## src/rtl/ps2_pkg.sv

```systemverilog
// Shared types and constants for the PS/2 host transmitter and receiver.
package ps2_pkg;

  typedef enum logic [2:0] {
    IDLE,
    INHIBIT,
    REQ,
    START,
    BITS,
    WAIT_IDLE,
    ERR
  } ps2_tx_state_e;

  localparam logic [7:0] PS2_CMD_SET_LEDS = 8'hED;
  localparam logic [7:0] PS2_CMD_ENABLE   = 8'hF4;
  localparam logic [7:0] PS2_CMD_RESET    = 8'hFF;
  localparam logic [7:0] PS2_ACK          = 8'hFA;

  // bit_cnt value once the stop bit is on the line; the next edge is the ACK.
  localparam logic [3:0] PS2_LAST_BIT = 4'd9;

  // {stop, odd parity, data}; the start bit is driven separately.
  function automatic logic [9:0] ps2_frame(input logic [7:0] data);
    return {1'b1, ~^data, data};
  endfunction

endpackage

```

## src/rtl/ps2_line_sync.sv

```systemverilog
// Two-flop synchroniser for the PS/2 clock and data lines plus a clock
// falling-edge detector; usable by both the transmitter and the receiver.
module ps2_line_sync (
  input  logic clk,
  input  logic rst,
  input  logic clk_async,
  input  logic data_async,
  output logic clk_sync,
  output logic data_sync,
  output logic fe
);

  logic clk_p0, clk_p1, clk_p2;
  logic data_p0, data_p1;

  // Idle lines are high, so every stage resets to 1 to avoid a false edge.
  always_ff @(posedge clk) begin
    if (rst) begin
      clk_p0  <= 1'b1;
      clk_p1  <= 1'b1;
      clk_p2  <= 1'b1;
      data_p0 <= 1'b1;
      data_p1 <= 1'b1;
    end else begin
      clk_p0  <= clk_async;
      clk_p1  <= clk_p0;
      clk_p2  <= clk_p1;
      data_p0 <= data_async;
      data_p1 <= data_p0;
    end
  end

  assign clk_sync  = clk_p1;
  assign data_sync = data_p1;
  assign fe        = clk_p2 & ~clk_p1;

endmodule

```

## src/rtl/ps2_host_tx.sv

```systemverilog
// PS/2 host-to-device command transmitter: inhibit, request-to-send, shifts
// the frame on device clock falling edges, checks the ACK and waits for idle.
module ps2_host_tx
  import ps2_pkg::*;
#(
  parameter int unsigned INHIBIT_CYCLES = 6000,
  parameter int unsigned REQ_CYCLES     = 100,
  parameter int unsigned START_TIMEOUT  = 750000,
  parameter int unsigned FRAME_TIMEOUT  = 100000
) (
  input  logic       clk,
  input  logic       rst,
  input  logic       ps2_clk_async,
  input  logic       ps2_data_async,
  output logic       ps2_clk_oe,
  output logic       ps2_data_oe,
  input  logic [7:0] tx_data,
  input  logic       tx_valid,
  output logic       tx_ready,
  output logic       tx_done,
  output logic       tx_err,
  output logic       busy
);

  localparam int unsigned MAX_A   = (INHIBIT_CYCLES > REQ_CYCLES) ? INHIBIT_CYCLES : REQ_CYCLES;
  localparam int unsigned MAX_B   = (START_TIMEOUT > FRAME_TIMEOUT) ? START_TIMEOUT : FRAME_TIMEOUT;
  localparam int unsigned MAX_CYC = (MAX_A > MAX_B) ? MAX_A : MAX_B;
  localparam int          CNT_W   = $clog2(MAX_CYC + 1);

  ps2_tx_state_e    state, state_nxt;
  logic [CNT_W-1:0] cnt, cnt_nxt;
  logic [3:0]       bit_cnt, bit_cnt_nxt;
  logic [9:0]       shift, shift_nxt;
  logic             data_oe_r, data_oe_nxt;
  logic             clk_sync, data_sync, fe;

  ps2_line_sync u_sync (
    .clk        (clk),
    .rst        (rst),
    .clk_async  (ps2_clk_async),
    .data_async (ps2_data_async),
    .clk_sync   (clk_sync),
    .data_sync  (data_sync),
    .fe         (fe)
  );

  always_ff @(posedge clk) begin
    if (rst) begin
      state   <= IDLE;
      cnt     <= '0;
      bit_cnt <= '0;
    end else begin
      state   <= state_nxt;
      cnt     <= cnt_nxt;
      bit_cnt <= bit_cnt_nxt;
    end
  end

  // Frame payload only matters inside START/BITS, so it carries no reset.
  always_ff @(posedge clk) begin
    shift     <= shift_nxt;
    data_oe_r <= data_oe_nxt;
  end

  always_comb begin
    state_nxt   = state;
    cnt_nxt     = cnt + 1'b1;
    bit_cnt_nxt = bit_cnt;
    shift_nxt   = shift;
    data_oe_nxt = data_oe_r;
    ps2_clk_oe  = 1'b0;
    ps2_data_oe = 1'b0;
    tx_ready    = 1'b0;
    tx_done     = 1'b0;
    tx_err      = 1'b0;
    case (state)
      IDLE: begin
        tx_ready = 1'b1;
        cnt_nxt  = '0;
        if (tx_valid) begin
          shift_nxt = ps2_frame(tx_data);
          state_nxt = INHIBIT;
        end
      end
      INHIBIT: begin
        ps2_clk_oe = 1'b1;
        if (cnt == CNT_W'(INHIBIT_CYCLES - 1)) begin
          cnt_nxt   = '0;
          state_nxt = REQ;
        end
      end
      REQ: begin
        ps2_clk_oe  = 1'b1;
        ps2_data_oe = 1'b1;
        if (cnt == CNT_W'(REQ_CYCLES - 1)) begin
          cnt_nxt   = '0;
          state_nxt = START;
        end
      end
      START: begin
        ps2_data_oe = 1'b1;
        // An edge arriving on the timeout cycle still wins.
        if (fe) begin
          cnt_nxt     = '0;
          bit_cnt_nxt = '0;
          data_oe_nxt = ~shift[0];
          state_nxt   = BITS;
        end else if (cnt == CNT_W'(START_TIMEOUT - 1)) begin
          state_nxt = ERR;
        end
      end
      BITS: begin
        ps2_data_oe = data_oe_r;
        if (fe) begin
          if (bit_cnt == PS2_LAST_BIT) begin
            state_nxt = data_sync ? ERR : WAIT_IDLE;
          end else begin
            bit_cnt_nxt = bit_cnt + 1'b1;
            data_oe_nxt = ~shift[1];
            shift_nxt   = {1'b1, shift[9:1]};
          end
        end else if (cnt == CNT_W'(FRAME_TIMEOUT - 1)) begin
          state_nxt = ERR;
        end
      end
      WAIT_IDLE: begin
        if (clk_sync && data_sync) begin
          tx_done   = 1'b1;
          state_nxt = IDLE;
        end else if (cnt == CNT_W'(FRAME_TIMEOUT - 1)) begin
          state_nxt = ERR;
        end
      end
      ERR: begin
        tx_err    = 1'b1;
        state_nxt = IDLE;
      end
      default: state_nxt = IDLE;
    endcase
  end

  assign busy = (state != IDLE);

endmodule

```

## config.mk

```make
export PLATFORM = ihp-sg13g2
export DESIGN_NAME = ps2_host_tx
export DESIGN_NICKNAME = d
export VERILOG_FILES = /design/src/rtl/ps2_pkg.sv /design/src/rtl/ps2_line_sync.sv /design/src/rtl/ps2_host_tx.sv
export SDC_FILE = /design/constraint.sdc
export NUM_CORES = 1
export LEC_CHECK = 0
export ABC_CLOCK_PERIOD_IN_PS = 1700
export BUFFER_PORTS_ARGS = -buffer_cell sg13g2_buf_2
export CORE_ASPECT_RATIO = 0.6
export CORE_UTILIZATION = 35
export CTS_CLUSTER_DIAMETER = 40
export DETAILED_ROUTE_END_ITERATION = 8
export PLACE_DENSITY = 0.64
export SETUP_SLACK_MARGIN = 0.3
export SYNTH_ARGS = -nofsm -noshare
export SYNTH_HDL_FRONTEND = slang
export SYNTH_SLANG_ARGS = --single-unit
```

## constraint.sdc

```tcl
create_clock -name clk -period 1.7 [get_ports clk]
set_input_delay 0.085 -clock clk [delete_from_list [all_inputs] [get_ports clk]]
set_output_delay 0.085 -clock clk [all_outputs]
set_load 0.01 [all_outputs]
```

# Word-level counts from Yosys, hierarchy flattened
# Cells that the tools add are included.
dict set report word_totals {
  register_bits 43
  inputBits 13
}
dict set report op_classes {
  add_sub_neg 2
  eq_ne 19
  mux 33
  bitwise_logic 4
  reduce_logical 11
}
# op n
set ops {}
lappend ops {{case mux 20 bit (4 select lines)} 1}
lappend ops {{2-to-1 mux 20 bit} 3}
lappend ops {{2-to-1 mux 10 bit} 3}
lappend ops {{2-to-1 mux 3 bit} 9}
lappend ops {{adder 20 x 1 -> 20 bit, second input constant} 1}
lappend ops {{== test 20 x 13 -> 1 bit, second input constant} 1}
lappend ops {{== test 20 x 17 -> 1 bit, second input constant} 1}
lappend ops {{== test 20 bit, second input constant} 1}
lappend ops {{== test 20 x 7 -> 1 bit, second input constant} 1}
lappend ops {{case mux 10 bit (2 select lines)} 1}
lappend ops {{case mux 3 bit (6 select lines)} 1}
lappend ops {{2-to-1 mux 4 bit} 3}
lappend ops {{!= test 2 bit, second input constant} 6}
lappend ops {{== test 3 bit, second input constant} 3}
lappend ops {{2-to-1 mux 1 bit} 8}
lappend ops {{case mux 4 bit (2 select lines)} 1}
lappend ops {{AND reduction 4 bit} 2}
lappend ops {{XNOR reduction 8 bit} 1}
lappend ops {{== test 3 x 2 -> 1 bit, second input constant} 2}
lappend ops {{!= test 3 bit, second input constant} 2}
lappend ops {{AND reduction 5 bit} 1}
lappend ops {{adder 4 x 1 -> 4 bit, second input constant} 1}
lappend ops {{== test 4 bit, second input constant} 1}
lappend ops {{case mux 1 bit (2 select lines)} 2}
lappend ops {{other kinds (9)} 13}

# Logic depth before layout (Yosys ltp)
# Gate-level depths: netlist of the first run.
dict set report depth {
  word_depth 4
  depth_mapped 7
  mapped_depth_nobuf 6
}

# By module
# Synthesis of the first run repeated with hierarchy kept, for this count alone.
dict set report unflattened {
  cells_unflattened 260
  hier_area_um2 4305.5
}
# module n_inst cells_each area_per_inst_um2 seq_area_each_um2
set modules_own_cells {}
lappend modules_own_cells {ps2_host_tx 1 248 3998.9 1812.6}
lappend modules_own_cells {ps2_line_sync 1 12 306.6 244.9}

# Worst setup path before layout of the first run
# Ideal clock, no wire load.
dict set report synth_timing {
  kind {register -> register}
  from {reg cnt[2]}
  to {reg cnt[19]}
  setup_time_ns 0.122
  arrival_time_ns 1.144
  slack_ns 0.434
  stages_incl_launch_ff 7
  n_path_buf 0
  period_less_slack_ns 1.266
  cell_sequence {dfrbpq_1 > and4_2 > nand4_1 > nor4_2 > nand3_1 > xor2_1 > nor2_1}
}
dict set report synth_via {
  elab_chain_cells 3
  word_cells_on_any_way 7
  classes_between {add/sub: 1; eq/ne: 2; mux: 4}
}
# item line_no
set synth_rtl {}
lappend synth_rtl {{start: declaration} ps2_host_tx.sv:31} ;# logic [CNT_W-1:0] cnt, cnt_nxt;
lappend synth_rtl {{start signal: assignment} ps2_host_tx.sv:54} ;# cnt <= cnt_nxt;
lappend synth_rtl {{adder 20 x 1 -> 20 bit, or another cell as far along} ps2_host_tx.sv:67} ;# cnt_nxt = cnt + 1'b1;
lappend synth_rtl {{2-to-1 mux 20 bit (on tied branches)} {ps2_host_tx.sv:103, ps2_host_tx.sv:87, ps2_host_tx.sv:95}}
lappend synth_rtl {{case mux 20 bit (4 select lines) *} ps2_host_tx.sv:76} ;# case (state)
# Every way passes the cells marked *; elsewhere a longest branch is shown, timed or not.
# A chain may end at the register's enable or synchronous reset.

# Final worst setup path of the first run
dict set report layout_timing {
  from {reg cnt[0]}
  to {reg state[1]}
}
dict set report layout_via {
  elab_chain_cells 4
  word_cells_on_any_way 12
  classes_between {eq/ne: 7; mux: 4; reduce/logical: 1}
}
# item line_no
set layout_rtl {}
lappend layout_rtl {{== test 20 x 17 -> 1 bit} {ps2_host_tx.sv:122, ps2_host_tx.sv:130}}
lappend layout_rtl {{2-to-1 mux 3 bit} --}
lappend layout_rtl {{2-to-1 mux 3 bit (on tied branches)} --}
lappend layout_rtl {{case mux 3 bit (6 select lines)} --}
lappend layout_rtl {{end signal: assignment} ps2_host_tx.sv:53} ;# state <= state_nxt;
lappend layout_rtl {{end: declaration} ps2_host_tx.sv:30} ;# ps2_tx_state_e state, state_nxt;
# Several ways; a longest one is shown, not always the timed one.

==> results of run 1 <==
## repair_timing
item,in CTS,in global routing
gates resized for setup,0,8
setup buffers,3,7
hold endpoints to repair,0,0
pin swaps,1,6
setup endpoints to repair,6,13
## flip-flops by register name, summed over array words and instances, names as in the netlist
name	flops
bit_cnt	4
cnt	20
data_oe_r	1
shift	9
state	3
u_sync.clk_p0	1
u_sync.clk_p2	1
u_sync.clk_sync	1
u_sync.data_p0	1
u_sync.data_sync	1
## worst max-delay path: stages, from the launching register on
cell	delay, ps
sg13g2_dfrbpq_2	200
sg13g2_and4_2	210
sg13g2_and3_1	140
sg13g2_nand4_1	160
sg13g2_a22oi_1	200
sg13g2_nand3_1	120
sg13g2_a221oi_1	160
## through the flow
stage	util [%]	hold slack, ps	std cells
after floorplan	-	190	295
after global placement	40.0	248	316
after detailed placement	40.0	251	316
after CTS	42.2	65.5	334
after global routing	42.9	70.4	341
final	42.9	77.2	341
## per-layer routing
metal / global-route usage (%) / vias to the layer above
Metal5: 0 / -
Metal4: 0 / 5
Metal3: 8.58 / 50
Metal2: 9.59 / 804
Metal1: - / 1037
## placed cells by master (no fill, tap or decap), drive strengths merged
master / count
and3: 2
a221oi: 1
nor2b: 7
a22oi: 2
mux2: 15
nor4: 8
dfrbpq: 42
a21o: 3
nand3: 10
nand4: 6
nand3b: 3
tiehi: 42
and4: 4
a21oi: 13
nand2: 24
xnor2: 15
o21ai: 10
or2: 8
inv: 14
or4: 1
xor2: 11
nand2b: 1
and2: 9
nor2: 30
buf: 48
nor3: 12
## area by class of cell
type / instances / area, um^2
Tie cell: 42 / 305
Multi-Input combinational cell: 195 / 2080
Clock inverter: 6 / 32.7
Timing Repair Buffer: 39 / 319
Clock buffer: 9 / 212
Sequential cell: 42 / 2060
Fill cell: 732 / 6720
Inverter: 8 / 43.5
## where the power goes
part           total (mW)  internal (mW)  switching, mW
clock network       0.663          0.399          0.264
logic               0.590          0.274          0.316
registers            1.60           1.54         0.0612
total                2.85           2.21          0.641
## final timing paths
path / startpoint / end / cells past startpoint
max: cnt[0] / state[1] / 6
min reg2reg: cnt[0] / cnt[0] / 1
min: ps2_data_async / u_sync.data_p0 / 2
max reg2reg: cnt[0] / state[1] / 6
## synthesized netlist by cell type (9+ instances only)
cell type / instances / share of area [%]
sg13g2_o21ai_1: 10 / 2.1
sg13g2_xnor2_1: 15 / 5.1
sg13g2_xor2_1: 11 / 3.8
sg13g2_dfrbpq_1: 42 / 49
sg13g2_nor3_1: 12 / 2.6
sg13g2_nand2_1: 23 / 3.9
sg13g2_and2_1: 9 / 1.9
sg13g2_nand3_1: 10 / 2.1
sg13g2_a21oi_1: 13 / 2.8
sg13g2_mux2_1: 15 / 6.4
sg13g2_nor2_1: 30 / 5.1
## kinds of logic (layout without fill, tap and decap cells)
group / count (synthesis) / count (layout) / synth area share, %
buf+inv: 16 / 62 / 2.74
mux: 15 / 15 / 6.42
simple gates: 125 / 125 / 26.5
other cells: 1 / 42 / 0.171
compound gates: 29 / 29 / 6.68
xor+xnor: 26 / 26 / 8.91
flops: 42 / 42 / 48.6
==> reports/summary.json, run 1 <==
{
  "post-layout-total-power_mw": 2.85,
  "worst_slew_margin_rel_pct": 90.0,
  "critPathArrivalTime_ps": 1380,
  "routed_wl_um": 6810,
  "timing.final.max_slew_violations": 0,
  "post_synth.cell_area_avg_um2": 16.7,
  "yosysSeqAreaShare_pct": 48.6,
  "placedInstanceArea_um2": 4710,
  "final.period_utilization_pct": 79.6,
  "synth.cell_area_um2": 4240,
  "cts_htree_levels": 3,
  "synth.distinct_cells": 30,
  "initial_utilization_pct": 36.0,
  "initialDrtViolationCount": 72,
  "wl_metal3_um": 3410,
  "grt_usage_pct": 4.53,
  "achievable_frequency_mhz": 739,
  "totalNegativeSetupSlack_ps": 0,
  "insertion_delay_ps": 170,
  "post_drt_via_cell_ratio": 5.56,
  "synth-seq-cells": 42,
  "grt_pass1_vias": 1991,
  "rsz0062_at_grt": "yes",
  "max-cap-violations": 0,
  "dp_hpwl_um": 5140,
  "floorplan.die_area_um2": 21300,
  "die_w_um": 177,
  "rrSetupSlack_ps": 350,
  "area_growth_pct": 19.4,
  "grt-ovfl-total": 0,
  "worst_setup_hold_path_clk_slew_ps": 30,
  "cts.root.buffer_cell": "sg13g2_buf_8",
  "fanout_violations": 0,
  "global_route_wire_length_before_repair_um": 10900,
  "number_of_nets_in_the_finished_design": 350,
  "worst_slack_at_placement_ps": 189,
  "syn_inst": 254,
  "detail_route.drc_violations": 0,
  "core_box_area_um2": 11800,
  "initial_antenna_violation_count": 0,
  "antenna_violating_nets_post_route": 0,
  "finalHoldViolations": 0,
  "weighted_congestion_reported_at_the_end_of_routability_driven_placement": 0.468,
  "dieHeight_um": 120,
  "tap-cell-count": 0,
  "ys.warnings.count": 1,
  "tritoncts_num_sinks": 42,
  "static-leakage-power_nw": 439,
  "run_status": "finished clean",
  "final_layout_size_suffix_gt1_share_pct": 11.7,
  "top_flip_flop_cell_by_instance_count_after_synthesis": "sg13g2_dfrbpq_1",
  "critPathRequiredTime_ps": 1720,
  "top_signal_layer_used": "Metal5",
  "final_critical_path_setup_slack_ps": 347,
  "num_io_pins": 19,
  "fin_crit_ps": 1350,
  "num_vias": 1896,
  "cts.path.max_buffers": 2,
  "number_of_cts_inserted_buffers": 9,
  "postCtsHoldBufs": 0,
  "worstSetupPathType": "flip-flop to flip-flop",
  "tritoncts": "built",
  "min-delay-path-class": "input port to flip-flop",
  "worst_pin_slew_ps": 250,
  "finalSetupViolCount": 0,
  "layout.cell_area.non_filler_um2": 5060,
  "power.ir.vdd_worst_uv": 5010,
  "metal2_wire_length_um": 3220,
  "p_per_area_nw_per_um2": 564,
  "critPathCaptureType": "flip-flop",
  "place.port_buffers": 18,
  "path_max_fanout": 5,
  "n_antenna_cell": 0,
  "routed_wire_length_per_instance_um": 20.0,
  "drt_pre_antenna_iters": 4,
  "grt_start_max_net_pins": 9,
  "critPathLaunchType": "flip-flop",
  "dr_wl_metal4_um": 147,
  "finalClockSkew_ps": 2.90,
  "placement_rows": 22
}
(Power assumes the default switching activity.)
==> inputs of run 2 (changes only) <==
--- a/config.mk
+++ b/config.mk
@@ -5,13 +5,13 @@
 export SDC_FILE = /design/constraint.sdc
 export NUM_CORES = 1
 export LEC_CHECK = 0
-export ABC_CLOCK_PERIOD_IN_PS = 1700
+export ABC_CLOCK_PERIOD_IN_PS = 1200
 export BUFFER_PORTS_ARGS = -buffer_cell sg13g2_buf_2
 export CORE_ASPECT_RATIO = 0.6
 export CORE_UTILIZATION = 35
 export CTS_CLUSTER_DIAMETER = 40
 export DETAILED_ROUTE_END_ITERATION = 8
-export PLACE_DENSITY = 0.64
+export PLACE_DENSITY = 0.66
 export SETUP_SLACK_MARGIN = 0.3
 export SYNTH_ARGS = -nofsm -noshare
 export SYNTH_HDL_FRONTEND = slang
==> constraint.sdc (replaced) <==
create_clock -name clk -period 1.2 [get_ports clk]
set_input_delay 0.06 -clock clk [delete_from_list [all_inputs] [get_ports clk]]
set_output_delay 0.06 -clock clk [all_outputs]
set_load 0.01 [all_outputs]
==> reports/summary.json, run 2 (synthesized netlist as in run 1, its figures left out) <==
{
  "static-leakage-power": {"value": 404, "unit": "nW", "change": "was 439 nW"},
  "path_max_fanout": {"value": 4, "change": "was 5"},
  "run_status": {"value": "finished, violations left", "change": "was finished clean"},
  "critPathCaptureType": {"value": "flip-flop", "change": "unchanged"},
  "cell_count_after_placement": {"value": 347, "change": "was 316"},
  "tap-cell-count": {"value": 0, "change": "unchanged"},
  "cts.root.buffer_cell": {"value": "sg13g2_buf_8", "change": "unchanged"},
  "rsz0062_at_grt": {"value": "yes", "change": "unchanged"},
  "max-cap-violations": {"value": 0, "change": "unchanged"},
  "initial_antenna_violation_count": {"value": 0, "change": "unchanged"},
  "final_critical_path_setup_slack": {"value": -50.1, "unit": "ps", "change": "was 347 ps"},
  "grt-ovfl-total": {"value": 0, "change": "unchanged"},
  "tritoncts_num_sinks": {"value": 42, "change": "unchanged"},
  "dieHeight": {"value": 120, "unit": "um", "change": "unchanged"},
  "stdcell_count": {"value": 404, "change": "was 341"},
  "area_growth": {"value": 38.8, "unit": "%", "change": "was 19.4%"},
  "most_frequent_cells_in_the_layout": {"value": "62 x sg13g2_buf_1, 42 x sg13g2_tiehi, 29 x sg13g2_buf_2", "change": "was 42 x sg13g2_tiehi, 38 x sg13g2_dfrbpq_1, 30 x sg13g2_nor2_1"},
  "place.port_buffers": {"value": 18, "change": "unchanged"},
  "initialDrtViolationCount": {"value": 89, "change": "was 72"},
  "hold-worst-slack": {"value": 52.1, "unit": "ps", "change": "was 77.2 ps"},
  "slowest_delay": {"value": 210, "unit": "ps", "change": "about the same"},
  "final_layout_size_suffix_gt1_share": {"value": 27.7, "unit": "%", "change": "was 11.7%"},
  "routed_wl": {"value": 7990, "unit": "um", "change": "was 6810 um"},
  "max_ffs_per_register": {"value": 20, "change": "unchanged"},
  "slowest_stage": {"value": "sg13g2_dfrbpq_1", "change": "was sg13g2_and4_2"},
  "final.period_utilization": {"value": 104, "unit": "%", "change": "was 79.6%"},
  "worst_slack_at_placement": {"value": -16.9, "unit": "ps", "change": "was 189 ps"},
  "critical_path.cell_chain": {"value": "nand4_1 -> nor3_1 -> nand4_1 -> a22oi_1 -> nand3_1 -> a221oi_1", "change": "was and4_2 -> and3_1 -> nand4_1 -> a22oi_1 -> nand3_1 -> a221oi_1"},
  "critPathTopFamily": {"value": "simple AND/OR/NAND/NOR gates", "change": "unchanged"},
  "postCtsHoldBufs": {"value": 0, "change": "unchanged"},
  "core_box_area": {"value": 11800, "unit": "um^2", "change": "unchanged"},
  "tritoncts": {"value": "built", "change": "unchanged"},
  "worst_path_most_repeated_cell": "sg13g2_nand4_1",
  "dp_hpwl": {"value": 5780, "unit": "um", "change": "was 5140 um"},
  "violations": "setup timing",
  "num_io_pins": {"value": 19, "change": "unchanged"},
  "placement_rows": {"value": 22, "change": "unchanged"},
  "p_per_area": {"value": 735, "unit": "nW/um^2", "change": "was 564 nW/um^2"},
  "n_antenna_cell": {"value": 0, "change": "unchanged"},
  "layout.filler_cells": {"value": 669, "change": "was 732"},
  "finalSetupViolCount": {"value": 3, "change": "was 0"},
  "worstSetupPathType": {"value": "flip-flop to flip-flop", "change": "unchanged"},
  "worst_setup_hold_path_clk_slew": {"value": 30, "unit": "ps", "change": "about the same"},
  "die_w": {"value": 177, "unit": "um", "change": "unchanged"},
  "floorplan.die_area": {"value": 21300, "unit": "um^2", "change": "unchanged"},
  "drt_pre_antenna_iters": {"value": 4, "change": "unchanged"},
  "antenna_violating_nets_post_route": {"value": 0, "change": "unchanged"},
  "num_vias": {"value": 2132, "change": "was 1896"},
  "achievable_frequency": {"value": 800, "unit": "MHz", "change": "was 739 MHz"},
  "worst_pin_slew": {"value": 202, "unit": "ps", "change": "was 250 ps"},
  "insertion_delay": {"value": 170, "unit": "ps", "change": "about the same"},
  "number_of_nets_in_the_finished_design": {"value": 412, "change": "was 350"},
  "finalClockSkew": {"value": 3.87, "unit": "ps", "change": "was 2.90 ps"},
  "fanout_violations": {"value": 0, "change": "unchanged"},
  "mostFrequentLayoutCell": {"value": "sg13g2_buf_1", "change": "was sg13g2_tiehi"},
  "critPathLaunchType": {"value": "flip-flop", "change": "unchanged"},
  "min-delay-path-class": {"value": "input port to flip-flop", "change": "unchanged"},
  "number_of_cts_inserted_buffers": {"value": 9, "change": "unchanged"},
  "fin_crit": {"value": 1250, "unit": "ps", "change": "was 1350 ps"},
  "post-layout-total-power": {"value": 4.32, "unit": "mW", "change": "was 2.85 mW"},
  "grt_start_max_net_pins": {"value": 9, "change": "unchanged"},
  "largest-register": {"value": "cnt", "change": "unchanged"},
  "worst_slew_margin_rel": {"value": 91.9, "unit": "%", "change": "was 90.0%"},
  "critPathBufInv": {"value": 0, "change": "unchanged"},
  "weighted_congestion_reported_at_the_end_of_routability_driven_placement": {"value": 0.463, "change": "was 0.468"},
  "finalHoldViolations": {"value": 0, "change": "unchanged"},
  "timing.final.max_slew_violations": {"value": 0, "change": "unchanged"},
  "global_route_wire_length_before_repair": {"value": 12700, "unit": "um", "change": "was 10900 um"},
  "power.ir.vdd_worst": {"value": 12300, "unit": "uV", "change": "was 5010 uV"},
  "cts_htree_levels": {"value": 3, "change": "unchanged"},
  "critPathRequiredTime": {"value": 1230, "unit": "ps", "change": "was 1720 ps"},
  "post_drt_via_cell_ratio": {"value": 5.28, "change": "was 5.56"},
  "detail_route.drc_violations": {"value": 0, "change": "unchanged"},
  "initial_utilization": {"value": 36.0, "unit": "%", "change": "unchanged"},
  "routed_wire_length_per_instance": {"value": 19.8, "unit": "um", "change": "was 20.0 um"},
  "grt_pass1_vias": {"value": 2229, "change": "was 1991"},
  "cts.path.max_buffers": {"value": 2, "change": "unchanged"},
  "grt_usage": {"value": 5.28, "unit": "%", "change": "was 4.53%"},
  "critPathArrivalTime": {"value": 1280, "unit": "ps", "change": "was 1380 ps"},
  "registers_with_the_most_flip_flops": {"value": "cnt x20, shift x9, bit_cnt x4", "change": "unchanged"}
}
-- run 2: changes by cell type in the layout (fill, tap and decap cells not counted), sizes merged --
| cell | change |
|---|---|
| buf | +63 |
-- run 2: worst paths after layout --
check	startpoint	endpoint	slack (ps)	cells after the start
min	ps2_clk_async	u_sync.clk_p0	50	2
max reg2reg	cnt[16]	state[1]	-50	6
max	cnt[16]	state[1]	-50	6
min reg2reg	u_sync.clk_p0	u_sync.clk_sync	280	1
-- run 2: cell type report --
type / count / area (um^2) / share of cell area, %
clock buffer: 10 / 220 / 3.73
clock inverter: 6 / 32.7 / 0.555
inverter: 8 / 49.0 / 0.833
multi-input combinational: 195 / 2250 / 38.2
sequential: 42 / 2090 / 35.5
tie: 42 / 305 / 5.18
timing repair buffer: 101 / 938 / 15.9
-- run 2: what timing repair did --
| item | in CTS | in global routing |
|---|---|---|
| endpoints found under the setup margin | 43 | 43 |
| setup buffers | 24 | 17 |
| endpoints found under the hold margin | 0 | 0 |
| resized for setup | 37 | 36 |
| pin swaps | 15 | 21 |
-- run 2: power breakdown --
part	total, mW	internal [mW]	switching [mW]
sequential	2.28	2.18	0.0964
combinational	1.10	0.552	0.546
clock	0.946	0.575	0.371
total	4.32	3.31	1.01
-- run 2: routing by layer --
metal / routed length [um] / vias up / share of wire, % / GRT usage, %
Metal5: 0 / - / 0 / 0
Metal4: 173 / 0 / 2.2 / 0
Metal3: 3650 / 34 / 46 / 9.38
Metal2: 4170 / 936 / 52 / 12.0
Metal1: - / 1162 / - / -
-- run 2: stage by stage --
stage	TNS, ps	cell area [um^2]	util, %
after global placement	0	5020	42.6
final	-133	5880	50.0
after detailed placement	-48.4	5020	42.6
after global routing	-964	5880	50.0
after CTS	-59.5	5610	47.6
after floorplan	0	4610	-
==> inputs of run 3 (changes only) <==
--- a/config.mk
+++ b/config.mk
@@ -8,10 +8,11 @@
 export ABC_CLOCK_PERIOD_IN_PS = 1200
 export BUFFER_PORTS_ARGS = -buffer_cell sg13g2_buf_2
 export CORE_ASPECT_RATIO = 0.6
-export CORE_UTILIZATION = 35
+export CORE_MARGIN = 24
+export CORE_UTILIZATION = 54
 export CTS_CLUSTER_DIAMETER = 40
 export DETAILED_ROUTE_END_ITERATION = 8
-export PLACE_DENSITY = 0.66
+export PLACE_DENSITY = 0.9
 export SETUP_SLACK_MARGIN = 0.3
 export SYNTH_ARGS = -nofsm -noshare
 export SYNTH_HDL_FRONTEND = slang
==> reports/summary.json, run 3 (synthesized netlist as in run 1, its figures left out) <==
{
  "run_status": {"value": "finished, violations left", "change": "unchanged"},
  "violations": {"value": "setup timing", "change": "unchanged"},
  "min_delay_worst_endpoint": {"value": "shift[8]", "change": "was u_sync.clk_p0"},
  "grt_pass1_vias": {"value": 2396, "change": "was 2229"},
  "routed_wl": {"value": 11800, "unit": "um", "change": "was 7990 um"},
  "achievable_frequency": {"value": 742, "unit": "MHz", "change": "was 800 MHz"},
  "floorplan.die_area": {"value": 18900, "unit": "um^2", "change": "was 21300 um^2"},
  "final_critical_path_setup_slack": {"value": -147, "unit": "ps", "change": "was -50.1 ps"},
  "slowest_stage": {"value": "sg13g2_dfrbpq_2", "change": "was sg13g2_dfrbpq_1"},
  "critical_path.cell_chain": {"value": "nor4_2 -> buf_2 -> and4_1 -> a21oi_2 -> a21oi_2 -> nand3_1 -> a21oi_2", "change": "was nand4_1 -> nor3_1 -> nand4_1 -> a22oi_1 -> nand3_1 -> a221oi_1"},
  "finalSetupViolCount": {"value": 21, "change": "was 3"},
  "global_route_wire_length_before_repair": {"value": 16000, "unit": "um", "change": "was 12700 um"},
  "initialDrtViolationCount": {"value": 366, "change": "was 89"},
  "registers_with_the_most_flip_flops": {"value": "cnt x20, shift x9, bit_cnt x4", "change": "unchanged"},
  "p_per_area": {"value": 713, "unit": "nW/um^2", "change": "was 735 nW/um^2"},
  "grt_start_max_net_pins": {"value": 9, "change": "unchanged"},
  "dieHeight": {"value": 117, "unit": "um", "change": "was 120 um"},
  "core_box_area": {"value": 7340, "unit": "um^2", "change": "was 11800 um^2"},
  "hold_path_startpoint": {"value": "tx_valid", "change": "was ps2_clk_async"},
  "tritoncts_num_sinks": {"value": 42, "change": "unchanged"},
  "slowest_delay": {"value": 220, "unit": "ps", "change": "was 210 ps"},
  "cts_htree_levels": {"value": 3, "change": "unchanged"},
  "layout.cell_area.non_filler": {"value": 5890, "unit": "um^2", "change": "was 5880 um^2"},
  "weighted_congestion_reported_at_the_end_of_routability_driven_placement": {"value": 0.474, "change": "was 0.463"},
  "critPathArrivalTime": {"value": 1460, "unit": "ps", "change": "was 1280 ps"},
  "initial_utilization": {"value": 57.7, "unit": "%", "change": "was 36.0%"},
  "totalNegativeSetupSlack": {"value": -1770, "unit": "ps", "change": "was -133 ps"},
  "initial_antenna_violation_count": {"value": 0, "change": "unchanged"},
  "dp_hpwl": {"value": 5880, "unit": "um", "change": "was 5780 um"},
  "placement_rows": {"value": 17, "change": "was 22"},
  "cts.path.max_buffers": {"value": 2, "change": "unchanged"},
  "num_io_pins": {"value": 19, "change": "unchanged"},
  "mostFrequentLayoutCell": {"value": "sg13g2_buf_1", "change": "unchanged"},
  "rsz0062_at_grt": {"value": "yes", "change": "unchanged"},
  "detail_route.drc_violations": {"value": 0, "change": "unchanged"},
  "timing.final.max_slew_violations": {"value": 0, "change": "unchanged"},
  "cts.root.buffer_cell": {"value": "sg13g2_buf_4", "change": "was sg13g2_buf_8"},
  "grt_usage": {"value": 7.39, "unit": "%", "change": "was 5.28%"},
  "routed_wire_length_per_instance": {"value": 28.9, "unit": "um", "change": "was 19.8 um"},
  "cell_count_after_placement": {"value": 338, "change": "was 347"},
  "worst_slew_margin_rel": {"value": 90.9, "unit": "%", "change": "was 91.9%"},
  "finalHoldViolations": {"value": 0, "change": "unchanged"},
  "tap-cell-count": {"value": 0, "change": "unchanged"},
  "min-delay-path-class": {"value": "input port to flip-flop", "change": "unchanged"},
  "crit-reg2reg-launch": {"value": "cnt[10]", "change": "was cnt[16]"},
  "max-cap-violations": {"value": 0, "change": "unchanged"},
  "whs_path_depth": {"value": 3, "change": "was 2"},
  "die_w": {"value": 162, "unit": "um", "change": "was 177 um"},
  "critPathLaunchType": {"value": "flip-flop", "change": "unchanged"},
  "critPathBufInv": {"value": 1, "change": "was 0"},
  "critPathTopFamily": {"value": "simple AND/OR/NAND/NOR gates", "change": "unchanged"},
  "stdcell_count": {"value": 407, "change": "was 404"},
  "layout.filler_cells": {"value": 248, "change": "was 669"},
  "place.port_buffers": {"value": 18, "change": "unchanged"},
  "tritoncts": {"value": "built", "change": "unchanged"},
  "worst_pin_slew": {"value": 229, "unit": "ps", "change": "was 202 ps"},
  "largest-register": {"value": "cnt", "change": "unchanged"},
  "worst_path_most_repeated_cell": {"value": "sg13g2_a21oi_2", "change": "was sg13g2_nand4_1"},
  "number_of_cts_inserted_buffers": {"value": 9, "change": "unchanged"},
  "max_ffs_per_register": {"value": 20, "change": "unchanged"},
  "final_layout_size_suffix_gt1_share": {"value": 29.5, "unit": "%", "change": "was 27.7%"},
  "finalClockSkew": {"value": 13.2, "unit": "ps", "change": "was 3.87 ps"},
  "worst_setup_hold_path_clk_slew": {"value": 60, "unit": "ps", "change": "was 30 ps"},
  "most_frequent_cells_in_the_layout": {"value": "62 x sg13g2_buf_1, 42 x sg13g2_tiehi, 30 x sg13g2_buf_2", "change": "was 62 x sg13g2_buf_1, 42 x sg13g2_tiehi, 29 x sg13g2_buf_2"},
  "rrSetupSlack": {"value": -150, "unit": "ps", "change": "was -50 ps"},
  "final_core_utilization": {"value": 80.2, "unit": "%", "change": "was 50.0%"},
  "critPathCaptureType": {"value": "flip-flop", "change": "unchanged"},
  "r2r_cells": {"value": 7, "change": "was 6"},
  "power.ir.vdd_worst": {"value": 9800, "unit": "uV", "change": "was 12300 uV"},
  "timing.rr.end": {"value": "state[2]", "change": "was state[1]"},
  "area_growth": {"value": 38.9, "unit": "%", "change": "was 38.8%"},
  "insertion_delay": {"value": 240, "unit": "ps", "change": "was 170 ps"},
  "num_vias": {"value": 2659, "change": "was 2132"},
  "drt_pre_antenna_iters": {"value": 5, "change": "was 4"},
  "fanout_violations": {"value": 0, "change": "unchanged"},
  "n_antenna_cell": {"value": 0, "change": "unchanged"},
  "number_of_nets_in_the_finished_design": {"value": 415, "change": "was 412"},
  "static-leakage-power": {"value": 141, "unit": "nW", "change": "was 404 nW"},
  "grt-ovfl-total": {"value": 0, "change": "unchanged"},
  "hold-worst-slack": {"value": 64.0, "unit": "ps", "change": "was 52.1 ps"},
  "antenna_violating_nets_post_route": {"value": 0, "change": "unchanged"},
  "post_drt_via_cell_ratio": {"value": 6.53, "change": "was 5.28"},
  "worstSetupPathType": {"value": "flip-flop to flip-flop", "change": "unchanged"},
  "final.period_utilization": {"value": 112, "unit": "%", "change": "was 104%"},
  "placedInstanceArea": {"value": 4930, "unit": "um^2", "change": "was 5020 um^2"},
  "critPathRequiredTime": {"value": 1310, "unit": "ps", "change": "was 1230 ps"},
  "fin_crit": {"value": 1350, "unit": "ps", "change": "was 1250 ps"},
  "path_max_fanout": {"value": 5, "change": "was 4"}
}
run 3: cell types whose count changed in the layout (fill, tap and decap cells not counted), moves of 3 or more:
cell / change
sg13g2_a21oi_2: +3
sg13g2_buf_4: +8
sg13g2_nand2_1: -4
sg13g2_a21oi_1: -3
sg13g2_nor2_1: +3
sg13g2_buf_8: -9
sg13g2_nand2_2: +4
sg13g2_nor2_2: -3
sg13g2_dlygate4sd3_1: +3
run 3: timing repair:
item                                    4_1_cts  5_1_grt
endpoints found under the setup margin       43       43
gates cloned                                  0        0
endpoints found under the hold margin         3        0
setup buffers                                30       20
pin swaps                                    35       26
resized for setup                            59       27
hold buffers                                  3        0
run 3: worst max-delay path by stage:
stage,start,endpoint,depth (start not counted)
after floorplan,cnt[2],cnt[12],6
after global placement,cnt[9],cnt[19],6
after detailed placement,cnt[9],cnt[19],6
after CTS,cnt[2],cnt[19],7
after global routing,cnt[0],state[0],7
final,cnt[10],state[2],7
run 3: cell type report:
cell class	instances	area, um^2	share of cell area (%)
clock buffers	10	138	2.34
tie cells	42	305	5.18
inverters	8	52.6	0.894
flip-flops and latches	42	2090	35.5
clock inverters	6	32.7	0.555
multi-input cells	195	2280	38.8
repair buffers	104	982	16.7
run 3: report_power, final:
part	switching (mW)	total, mW	internal [mW]
clock	0.362	0.663	0.300
combinational	0.680	1.25	0.575
sequential	0.105	2.28	2.17
total	1.15	4.19	3.05
run 3: metal layers:
metal | up-vias | wire [um] | track usage, % | part of all wire [%]
Metal1 | 1164 | - | - | -
Metal2 | 1206 | 5150 | 18.6 | 44
Metal3 | 274 | 4720 | 11.1 | 40
Metal4 | 15 | 1830 | 0.753 | 16
Metal5 | - | 53 | 0 | 0.45
run 3: tightest hold or removal path, cell delays in order:
cell	delay [ps]
sg13g2_buf_2	70
sg13g2_and2_1	90
sg13g2_a22oi_1	50
run 3: stage by stage:
stage	power, mW	worst slack, ps
2_1_floorplan	2.88	1.52
3_3_place_gp	3.07	10.8
3_5_place_dp	3.11	-60.0
4_1_cts	3.91	-16.9
5_1_grt	4.37	-213
6_report	4.19	-147
